==> config.mk <==
export PLATFORM = asap7
export DESIGN_NAME = display_scan_ctrl
export DESIGN_NICKNAME = d
export VERILOG_FILES = /design/src/rtl/display_scan_ctrl_pkg.sv /design/src/rtl/display_scan_ctrl_scan_prescaler.sv /design/src/rtl/display_scan_ctrl.sv
export SDC_FILE = /design/constraint.sdc
export NUM_CORES = 1
export LEC_CHECK = 0
export ABC_AREA = 1
export ABC_CLOCK_PERIOD_IN_PS = 730
export BUFFER_PORTS_ARGS = -buffer_cell BUFx4_ASAP7_75t_R
export CAP_MARGIN = 20
export CORE_MARGIN = 1.5
export CORE_UTILIZATION = 63
export CORNER = TC
export CTS_CLUSTER_SIZE = 25
export DETAILED_ROUTE_END_ITERATION = 6
export PLACE_DENSITY = 0.95
export SLEW_MARGIN = 20
export SYNTH_ARGS = -nofsm -noshare
export SYNTH_HDL_FRONTEND = slang
export SYNTH_SLANG_ARGS = --single-unit
==> constraint.sdc <==
# times in ps, capacitances in fF
create_clock -name clk -period 730 [get_ports clk]
set_clock_uncertainty 10 [all_clocks]
set_input_delay 73 -clock clk [delete_from_list [all_inputs] [get_ports clk]]
set_output_delay 73 -clock clk [all_outputs]
set_load 0.5 [all_outputs]
==> src/rtl/display_scan_ctrl_pkg.sv <==
// Shared definitions for the display scan sequencer.
// Provides the digit count, the scan select width, default timing
// parameters, and the display-word layout used by both the shadow
// and the committed display registers.
package display_scan_ctrl_pkg;

  localparam int unsigned DIGITS           = 4;
  localparam int unsigned SCAN_W           = 2;
  localparam int unsigned DEF_SCAN_DIV     = 100000;
  localparam int unsigned DEF_BLANK_CYC    = 1000;
  localparam int unsigned DEF_BLINK_FRAMES = 64;

  // One complete set of display contents (28 bits).
  typedef struct packed {
    logic [15:0] hexs;   // four hex digits, [3:0] = digit 0
    logic [3:0]  point;  // decimal point per digit
    logic [3:0]  les;    // latch enable per digit
    logic [3:0]  blink;  // blink enable per digit
  } disp_word_t;

  localparam disp_word_t DISP_RESET = '{
    hexs:  16'h0000,
    point: 4'hF,
    les:   4'h0,
    blink: 4'h0
  };

endpackage

==> src/rtl/display_scan_ctrl_scan_prescaler.sv <==
// Digit-slot prescaler for the display scan sequencer.
// Counts clk cycles within one digit slot and flags the last cycle of
// the slot and the blanking window at the start of the slot.
// Ports:
//   clk  in  system clock
//   rst  in  asynchronous active-high reset
//   tick out 1 on the last cycle of a slot (cnt == SCAN_DIV-1)
//   win  out 1 while cnt < BLANK_CYC
module scan_prescaler
  import display_scan_ctrl_pkg::*;
#(
  parameter int unsigned SCAN_DIV  = DEF_SCAN_DIV,
  parameter int unsigned BLANK_CYC = DEF_BLANK_CYC
) (
  input  logic clk,
  input  logic rst,
  output logic tick,
  output logic win
);

  localparam int unsigned     CNT_W     = $clog2(SCAN_DIV);
  localparam logic [CNT_W-1:0] CNT_LAST  = CNT_W'(SCAN_DIV - 1);
  localparam logic [CNT_W-1:0] CNT_BLANK = CNT_W'(BLANK_CYC);
  localparam logic             HAS_BLANK = (BLANK_CYC != 0);

  logic [CNT_W-1:0] cnt;

  always_ff @(posedge clk or posedge rst) begin
    if (rst) begin
      cnt <= '0;
    end else if (tick) begin
      cnt <= '0;
    end else begin
      cnt <= cnt + 1'b1;
    end
  end

  assign tick = (cnt == CNT_LAST);
  assign win  = HAS_BLANK & (cnt < CNT_BLANK);

endmodule

==> src/rtl/display_scan_ctrl.sv <==
// Scan sequencer for the 4-digit 7-segment display mux.
// Steps the digit select once per slot, blanks the anodes at the start of
// every slot and for blinking digits, and double-buffers the display
// contents so a new word only takes effect at a frame boundary.
// Ports:
//   clk, rst     clock, asynchronous active-high reset
//   upd_valid    in  new display word offered
//   upd_ready    out shadow buffer free (transfer on valid & ready)
//   hexs_in, point_in, les_in, blink_in   in  offered display word
//   scan         out digit select
//   hexs_q, point_q, les_q                out committed display word
//   blank        out 1 = force all anodes off
//   frame_start  out 1-cycle pulse on the first cycle of each frame
module display_scan_ctrl
  import display_scan_ctrl_pkg::*;
#(
  parameter int unsigned SCAN_DIV     = DEF_SCAN_DIV,
  parameter int unsigned BLANK_CYC    = DEF_BLANK_CYC,
  parameter int unsigned BLINK_FRAMES = DEF_BLINK_FRAMES
) (
  input  logic              clk,
  input  logic              rst,
  input  logic              upd_valid,
  output logic              upd_ready,
  input  logic [15:0]       hexs_in,
  input  logic [3:0]        point_in,
  input  logic [3:0]        les_in,
  input  logic [3:0]        blink_in,
  output logic [SCAN_W-1:0] scan,
  output logic [15:0]       hexs_q,
  output logic [3:0]        point_q,
  output logic [3:0]        les_q,
  output logic              blank,
  output logic              frame_start
);

  localparam int unsigned    FC_W    = (BLINK_FRAMES > 1) ? $clog2(BLINK_FRAMES) : 1;
  localparam logic [FC_W-1:0] FC_LAST = FC_W'(BLINK_FRAMES - 1);

  logic        tick;
  logic        win;
  logic        frame_end;
  logic        xfer;
  logic        pending;
  logic        blink_phase;
  logic [FC_W-1:0] frame_cnt;
  disp_word_t  shadow;
  disp_word_t  disp_q;

  scan_prescaler #(
    .SCAN_DIV  (SCAN_DIV),
    .BLANK_CYC (BLANK_CYC)
  ) u_prescaler (
    .clk  (clk),
    .rst  (rst),
    .tick (tick),
    .win  (win)
  );

  assign frame_end = tick & (scan == SCAN_W'(DIGITS - 1));
  assign upd_ready = ~pending;
  assign xfer      = upd_valid & ~pending;

  always_ff @(posedge clk or posedge rst) begin
    if (rst) begin
      scan        <= '0;
      frame_start <= 1'b0;
      frame_cnt   <= '0;
      blink_phase <= 1'b0;
    end else begin
      frame_start <= frame_end;
      if (tick) begin
        scan <= scan + 1'b1;
      end
      if (frame_end) begin
        if (frame_cnt == FC_LAST) begin
          frame_cnt   <= '0;
          blink_phase <= ~blink_phase;
        end else begin
          frame_cnt <= frame_cnt + 1'b1;
        end
      end
    end
  end

  // Transfer needs pending=0 and commit needs pending=1, so the two never
  // coincide: a word accepted in a frame_end cycle waits for the next one.
  always_ff @(posedge clk or posedge rst) begin
    if (rst) begin
      shadow  <= '0;
      pending <= 1'b0;
      disp_q  <= DISP_RESET;
    end else if (xfer) begin
      shadow  <= '{hexs: hexs_in, point: point_in, les: les_in, blink: blink_in};
      pending <= 1'b1;
    end else if (frame_end && pending) begin
      disp_q  <= shadow;
      pending <= 1'b0;
    end
  end

  assign blank   = win | (blink_phase & disp_q.blink[scan]);
  assign hexs_q  = disp_q.hexs;
  assign point_q = disp_q.point;
  assign les_q   = disp_q.les;

endmodule

After elaboration in Yosys (flattened, before gate mapping)
Cells that the tools add are included.
Word-level totals
  word-level logic and storage cells: 39
  output and inout bits: 29
  register bits after elaboration: 84
Operators by class
  muxes and demuxes: 6
  $add $sub $neg: 3
  order comparisons: 2
  bitwise logic cells: 7
  equality and inequality tests: 3
  reductions and logical operators: 4
Operators by type and width (number)
  $add A17 B1 Y17 const B: 1
  $eq A17 B17 Y1 const B: 1
  $lt A17 B10 Y1 const B: 1
  $mux W17: 1
  $add A6 B1 Y6 const B: 1
  $eq A6 B6 Y1 const B: 1
  $mux W6: 1
  $reduce_and A2 Y1: 2
  $and A1 B1 Y1: 3
  $lt A2 B3 Y1 const B: 1
  $mux W1: 3
  $not A1 Y1: 3
  $add A2 B1 Y2 const B: 1
  $bmux W1 S2: 1
  $eq A2 B2 Y1 const B: 1
  $reduce_bool A2 Y1: 1
  $logic_and A1 B1 Y1: 1
  $or A1 B1 Y1: 1

Longest topological paths before layout
Gate-level depths: netlist (run 1).
  depth in word-level cells: 5
  mapped depth: 8
  depth with buffers taken out: 8

By module
A second synthesis (run 1) with hierarchy kept.
Unflattened totals
  cells, all modules: 402
  area, all modules: 61.455 µm²
Modules (own cells, without submodules)
  display_scan_ctrl: times used 1, cells an instance 283, area an instance 44.221 µm², seq. area each 25.398 µm²
  scan_prescaler: times used 1, cells an instance 119, area an instance 17.234 µm², seq. area each 6.444 µm²

Worst setup path after synthesis (run 1)
OpenSTA, ideal clock, no wires.
  path kind: reg-to-reg
  from: register u_prescaler.cnt[5]
  to: register disp_q, in the netlist hexs_q[10]
  buffers on the path: 1
  stages on the path, launching flop included: 8
  arrival: 236.9 ps
  period minus slack after synthesis: 274.9 ps
  path slack: 455.1 ps
  data required time: 692.0 ps
  setup time: 28.0 ps
  cell sequence: DFFASRHQNx1 > AND2x2 > NAND2x1 > NOR3x1 > NAND3x1 > BUFx3 > OAI21x1 > OAI21x1
On the way
  longest elaborated chain between the ends: 4
Ends and longest elaborated chain
  from (decl): RTL line display_scan_ctrl_scan_prescaler.sv:26  | logic [CNT_W-1:0] cnt;
  from (signal assigned): RTL line display_scan_ctrl_scan_prescaler.sv:34  | cnt <= cnt + 1'b1;
  $eq A17 B17 Y1: RTL line display_scan_ctrl_scan_prescaler.sv:38  | assign tick = (cnt == CNT_LAST);
  $and A1 B1 Y1: RTL line display_scan_ctrl.sv:60  | assign frame_end = tick & (scan == SCAN_W'(DIGITS - 1));
  $logic_and A1 B1 Y1: RTL line display_scan_ctrl.sv:96  | end else if (frame_end && pending) begin
  $reduce_and A2 Y1 (no source line)
  to (signal assigned): RTL line display_scan_ctrl.sv:97  | disp_q <= shadow;
  to (decl): RTL line display_scan_ctrl.sv:48  | disp_word_t disp_q;
No other way between the ends.
A chain may end at the register's enable or synchronous reset.

Worst setup path after layout (run 1)
  from: register u_prescaler.cnt[6]
  to: register disp_q, in the netlist hexs_q[7]
The elaborated chain is that of the path after synthesis.

==> impl_results.md, run 1 <==
* Status: finished clean
* Initial Util at 64.4%
* CTS tree: done
* Commonest cells post-synth: 84 x DFFASRHQNx1, 62 x OAI21x1, 50 x INVx1
* DR iter-0 viols at 130
* Total wire length at 1020 um
* TNS Setup at 0 ps
* Final Critical Period at 411 ps
* Fin cells at 592
* Clk sinks at 84
* Vias per cell at 6.32
* Synth warnings at 1
* Worst EP arrival at 450 ps
* Largest net degree at the start of global routing at 58
* RSZ-0062 raised after global routing: false
* Top cell by count, worst path: OAI21x1
* Total die area at 166 um2
* Required time of the worst setup path at 768 ps
* Design Power at 242 uW
* Cells after DPL at 574
* CTS Root Cell: BUFx2
* Fin. max-slew vios at 0
* Leakage power at 0.0536 uW
* Vias in the first global route at 3,482
* Worst Path Max Fanout at 23
* Gpl congestion at 0.577
* CP top delay family: simple AND/OR/NAND/NOR gates
* Bufs and invs on worst path at 1
* Synth area leader: DFFASRHQNx1
* Kind of critical path: register to register
* Die Ht at 12.9 um
* First-pass GRT wire length at 1670 um
* Worst-path clk slew at 48 ps
* Final Cycle Share at 56.4%
* Drt pass-1 iters at 4
* Max-slew headroom at 33.4%
* Fraction of layout cells with a size suffix above 1 at 23.3%
* Max incr delay on CP at 99 ps
* Nets@finish at 546
* PnR worst setup slack at 319 ps
* H-tree levels at 3
* Ranking of synthesized cells by area: DFFASRHQNx1 52%, OAI21x1 12%, NOR2x1 6.3%, AO21x1 4.7%, BUFx2 3.9%
* Final Hold Violating Endpoints at 0
* Sequential fraction of the synthesis area at 51.8%
* Post-Syn Instances at 397
* Top-area cell type share of the netlist area at 51.8%
* Maxcap violations at 0
* Post-CTS Resized at 0
* Top FF cell, synth: DFFASRHQNx1
* CTS Hold Buffers Added at 0
* Vias at 3,741
* Postcts setup bufs at 0
* Critical path endpoint category: register
* Routed Antenna Nets at 0
* Slowest cell on the critical path: NAND3x1
* Most numerous cell in the Yosys netlist: DFFASRHQNx1
* Row count at 36
* Worst-path cell chain: AND2x2, NAND2x1, NOR3x1, NAND3x1, BUFx3, OAI21x1, OAI21x1
* Core ar. at 95.5 um2
* Asr flop ratio synth at 100%
* Total track usage at 7.68%
* Least-Margin Pin Slew at 213 ps
* Synthesized area at 61.5 um2
* Routed wl M4 at 106 um
* Fill count at 408
* Routed wire length on M3 at 527 um
* Wire per inst at 1.73 um
* Peak VDD IR at 0.00147 V
* Flops & latches, synth at 84
* Buffers on Ports at 59
* Util after Layout at 75.3%
* Final setup viols at 0
* CTS buffer count at 9
* Fmax at 2430 MHz
* Dpl ws at 329 ps
* Die width at 12.9 um
* Clk Latency, worst-skew pair at 69 ps
* HP Class: primary input to register
* Yosys cell types at 30
* I/O pin count at 60
* GRT overflow at 0
* Syn avg cell area at 0.155 um2
* Diode count at 0
* Area growth syn-to-layout at 17.0%
* DP Wirelength at 753 um
* Drt drc at 0
* DRT M2 WL at 344 um
* Total power divided by cell area at 3360 nW/um2
* CTS max path bufs at 2
* Crit start category: register
==> cell families after synthesis <==
kind of cell	share of synthesized area, %
AOI/OAI and AO/OA	18.8
and+or+nand+nor	15.5
buffers and inverters	9.41
DFF	51.8
xor gates and xnor gates	4.46
other	0.0711
==> per-layer routing <==
metal | vias up | GRT usage, % | share of wire [%]
M1 | 1384 | - | -
M2 | 2050 | 17.2 | 34
M3 | 262 | 15.4 | 52
M4 | 45 | 2.24 | 10
M5 | 0 | 2.85 | 4.4
M6 | 0 | 0 | 0
M7 | - | 0 | 0
==> power breakdown <==
group	switching [uW]	internal, uW
Combinational	20.4	22.5
Clock	50.7	18.6
Sequential	15.6	114
==> state kept, by name (all words and copies together) (netlist names) <==
| signal | flops |
|---|---|
| scan | 2 |
| pending | 1 |
| les_q | 4 |
| frame_start | 1 |
| shadow | 28 |
| u_prescaler.cnt | 17 |
| point_q | 4 |
| disp_q | 4 |
| hexs_q | 16 |
| blink_phase | 1 |
| frame_cnt | 6 |
==> worst register-to-register path: cells and delay by family (launching register included) <==
family	cells	stage delay, ps
simple gates	4	168
flops	1	95
buf+inv	1	79
compound gates	2	40
==> layout make-up <==
| class | count | area (um2) | area share [%] |
|---|---|---|---|
| clock buffers | 10 | 0.729 | 1.01 |
| clock inverters | 6 | 0.598 | 0.831 |
| inverters | 53 | 2.41 | 3.34 |
| multi-input cells | 219 | 23.8 | 33.1 |
| flip-flops and latches | 84 | 31.8 | 44.3 |
| well taps | 72 | 2.10 | 2.92 |
| tie cells | 84 | 3.67 | 5.11 |
| repair buffers | 64 | 6.75 | 9.39 |
==> path summary, 6_finish.rpt <==
| path | start | depth (start not counted) | to | slack [ps] |
|---|---|---|---|---|
| setup reg to reg | u_prescaler.cnt[6]$_DFF_PP0_ | 7 | hexs_q[7]$_DFFE_PP0P_ | 319 |
| hold / removal | hexs_in[4] | 2 | shadow[16]$_DFFE_PP0P_ | 10 |
| min in group asynchronous | rst | 2 | u_prescaler.cnt[1]$_DFF_PP0_ | 36 |
| setup / recovery | u_prescaler.cnt[6]$_DFF_PP0_ | 7 | hexs_q[7]$_DFFE_PP0P_ | 319 |
| hold reg to reg | shadow[26]$_DFFE_PP0P_ | 1 | hexs_q[14]$_DFFE_PP0P_ | 42 |
| max in group asynchronous | rst | 3 | shadow[25]$_DFFE_PP0P_ | 535 |
==> layout by cell type, fill, tap and decap left out <==
cell	instances
INVx1	49
AND5x1	2
BUFx16f	1
AOI21x1	6
INVx6	3
BUFx3	3
NOR3x1	3
AO21x1	33
NAND2x1	18
OR3x1	1
NAND3x2	2
OR4x1	1
XOR2x1	1
TIEHIx1	84
XNOR2x2	2
AND3x1	5
INVx3	1
BUFx6f	1
NOR2x2	3
OA211x2	1
NAND3x1	4
OAI21x1	62
BUFx4	59
DFFASRHQNx1	84
BUFx2	10
NAND2x2	2
INVx2	3
AND2x2	7
NOR2x1	44
XOR2x2	14
INVx4	3
AND4x1	2
OA21x2	6
==> through the flow <==
stage	instance area, um2	hold WS, ps
floorplan	65.1	44.9
global placement	70.1	46.3
detailed placement	70.1	46.5
CTS	71.5	11.1
global route	71.9	4.31
finish	71.9	10.5
No activity file was read; power rests on OpenSTA's default activity.
==> run 2: changes to the inputs <==
ABC_AREA = 0   (was 1)
ABC_CLOCK_PERIOD_IN_PS = 420   (was 730)
CORE_UTILIZATION = 58   (was 63)
PLACE_DENSITY = 0.93   (was 0.95)
clock period = 420 ps   (was 730 ps; I/O delays follow)
==> run 2 against run 1 <==
Synthesized cell count increased by 0.50%. Largest power group unchanged. Register-to-register slack got worse by 250 ps. Critical endpoint is now blank. Count of clock-buffer cells in the layout increased by 2. Sequential power increased by 18%. Critical path depth decreased by 2. Non-clock buffer count increased by 60.
==> impl_results.md, run 2 <==
* Most flops, register: shadow
* Row count at 37 (+2.8%)
* Ranking of synthesized cells by area: DFFASRHQNx1 53%, OA21x2 9.6%, OR4x1 7.2%, INVx1 5.3%, NAND2x1 4.7%
* Switching Fraction at 31.7% (-4.1 points)
* Least-Margin Pin Slew at 200 ps (-13.0 ps)
* Die Ht at 13.1 um (+2.0%)
* Peak VDD IR at 0.00219 V (+49%)
* Most Crowded Layer GR: M3
* Hold Slack at 11.7 ps (+1.19 ps)
* HP Class: primary input to asynchronous set/reset pin
* Switching power at 103 uW (+18%)
* Commonest cells post-synth: 84 x DFFASRHQNx1, 73 x INVx1, 56 x OA21x2
* Nets@finish at 604 (+11%)
* Buffers on Ports at 59 (unchanged)
* M4 Usage GRT at 1.94% (-0.30 points)
* Status: finished clean
* Reg2reg setup slack at 71 ps (-247 ps)
* Most frequent cells in the layout: 84 x DFFASRHQNx1, 84 x TIEHIx1, 72 x INVx1
* Total wire length at 1150 um (+12%)
* DR iter-0 viols at 118 (-9.2%)
* Worst reg2reg startpoint: u_prescaler.cnt[10]$_DFF_PP0_
* M3 GRT Util at 17.7% (+2.3 points)
* Max-slew headroom at 37.5% (+4.1 points)
* Design Power at 324 uW (+34%)
* Maxcap violations at 0 (unchanged)
* Vias per cell at 6.40 (+1.2%)
* Dpl ws at 82.2 ps (-246 ps)
* Post-Layout Inst Area at 75.0 um2 (+4.3%)
* Clk sinks at 84 (unchanged)
* Max FFs per register at 28 (unchanged)
* Fraction of layout cells with a size suffix above 1 at 39.6% (+16 points)
* Vias at 4,171 (+11%)
* Final Hold Violating Endpoints at 0 (unchanged)
* Largest net degree at the start of global routing at 55 (-5.2%)
* Fin. max-slew vios at 0 (unchanged)
* Routed wire length on M3 at 628 um (+19%)
* GR Util M2 at 17.3% (+0.044 points)
* CTS max path bufs at 2 (unchanged)
* Pint at 221 uW (+42%)
* Leakage power at 0.0624 uW (+16%)
* Drt pass-1 iters at 4 (unchanged)
* Post-Syn Instances at 399 (+0.50%)
* TNS Setup at 0 ps (unchanged)
* Flops & latches, synth at 84 (unchanged)
* GRT overflow at 0 (unchanged)
* Crit start category: register
* H-tree levels at 3 (unchanged)
* Syn avg cell area at 0.150 um2 (-3.4%)
* Kind of critical path: register to output port
* FF-to-FF End: hexs_q[3]$_DFFE_PP0P_
* Clk Latency, worst-skew pair at 69 ps (about the same)
* Final Cycle Share at 87.5%
* Final setup viols at 0 (unchanged)
* Synthesized area at 59.7 um2 (-2.9%)
* Area after DPL at 68.7 um2 (-2.0%)
* Critical path endpoint category: output port
* Diode count at 0 (unchanged)
* Required time of the worst setup path at 368 ps (-400 ps)
* Routed wl M4 at 107 um (+0.94%)
* Synth area leader: DFFASRHQNx1
* Routed Antenna Nets at 0 (unchanged)
* Seq pwr share at 47.3% (-6.3 points)
* Gpl congestion at 0.538 (-6.8%)
* CTS tree: done
* Core ar. at 101 um2 (+5.6%)
* Total power divided by cell area at 4310 nW/um2 (+28%)
* Worst reg2reg path depth at 5 (-2)
* CTS Root Cell: BUFx2
* Total die area at 173 um2 (+4.1%)
* Worst Path Max Fanout at 5 (-78%)
* Die width at 13.1 um (+2.0%)
* Asr flop ratio synth at 100% (unchanged)
* Sequential fraction of the synthesis area at 53.3% (+1.6 points)
* Worst-path clk slew at 47 ps (about the same)
* Final Critical Period at 368 ps
* RSZ-0062 raised after global routing: false
* Top-area cell type share of the netlist area at 53.3% (+1.6 points)
* DRT M2 WL at 369 um (+7.3%)
* Most numerous cell in the Yosys netlist: DFFASRHQNx1
* Vias in the first global route at 3,981 (+14%)
* Synth warnings at 1 (unchanged)
* I/O pin count at 60 (unchanged)
* Fill count at 420 (+2.9%)
* Clock power share at 44.2% (+16 points)
* Drt drc at 0 (unchanged)
* Area growth syn-to-layout at 25.7%
* Post-CTS Resized at 0 (unchanged)
* Fmax at 2720 MHz
* DP Wirelength at 774 um (+2.7%)
* CTS buffer count at 9 (unchanged)
* PnR worst setup slack at 52.4 ps (-266 ps)
* Total track usage at 8.23% (+0.55 points)
* Yosys cell types at 31 (+3.3%)
* Top FF cell, synth: DFFASRHQNx1
* Initial Util at 59.2% (-5.2 points)
* Wire per inst at 1.76 um (+2.0%)
* First-pass GRT wire length at 1900 um (+13%)
* Combinational share of power at 8.6% (-9.1 points)
* Worst EP arrival at 316 ps (-134 ps)
run 2: cell count changes after synthesis, moves of 3 or more:
cell	delta
INVx1	+23
OR3x1	+6
XNOR2x2	+3
OR5x1	+5
NOR2x1	-39
NAND2x1	+14
BUFx6f	+4
AO21x1	-28
NAND3x1	-3
OA21x2	+50
AOI21x1	-5
OR2x2	+3
OAI21x1	-60
OR4x1	+41
run 2: kinds of logic after synthesis:
kind of cell,count (synthesis),synth area share (%)
compound gates,67,11.9
xor+xnor,18,4.86
buf+inv,117,11.3
flops,84,53.3
other cells,1,0.0733
simple gates,112,18.5
run 2: critical path, stage by stage (launching register included):
cell and delay, ps:
DFFASRHQNx1 84, OR3x1 49, OR4x1 41, AND5x1 27, AO21x1 22, BUFx4 25
run 2: how the worst max path moves through the flow:
| stage | from | endpoint | depth (start not counted) |
|---|---|---|---|
| 2_1_floorplan | rst | point_q[0]$_DFFE_PP1P_ | 1 |
| 3_3_place_gp | u_prescaler.cnt[10]$_DFF_PP0_ | scan[0]$_DFFE_PP0P_ | 4 |
| 3_5_place_dp | u_prescaler.cnt[15]$_DFF_PP0_ | hexs_q[3]$_DFFE_PP0P_ | 5 |
| 4_1_cts | u_prescaler.cnt[6]$_DFF_PP0_ | blank | 5 |
| 5_1_grt | u_prescaler.cnt[6]$_DFF_PP0_ | blank | 5 |
| 6_report | u_prescaler.cnt[6]$_DFF_PP0_ | blank | 5 |
run 2: power groups by stage:
stage | sequential (uW) | combinational (uW) | clock, uW
floorplan | 160 | 9.06 | 0
global placement | 159 | 18.0 | 0
detailed placement | 159 | 18.0 | 0
CTS | 153 | 25.6 | 143
global route | 153 | 29.4 | 150
finish | 153 | 27.7 | 143
run 2: cell type report:
class / instances / area (um2) / area share (%)
timing repair buffer: 124 / 11.0 / 14.7
tie: 84 / 3.67 / 4.90
inverter: 73 / 3.21 / 4.27
tap: 74 / 2.16 / 2.88
sequential: 84 / 31.8 / 42.4
clock inverter: 4 / 0.875 / 1.17
multi-input combinational: 197 / 21.0 / 28.0
clock buffer: 12 / 1.21 / 1.61
run 2: timing repair:
action / CTS / global route
hold buffers: 49 / 9
endpoints found under the hold margin: 55 / 9
setup endpoints to repair: 0 / 0
setup buffers: 0 / 0
run 2: through the flow:
step,instances,util (%)
6_report,652,74.4
5_1_grt,652,74.4
4_1_cts,643,73.7
3_5_place_dp,578,68.1
3_3_place_gp,578,68.1
2_1_floorplan,482,-
run 2: per-layer routing:
metal / share of wire [%] / up-vias
M7: 0 / -
M3: 55 / 301
M4: 9.3 / 52
M1: - / 1538
M2: 32 / 2280
M6: 0 / 0
M5: 3.8 / 0
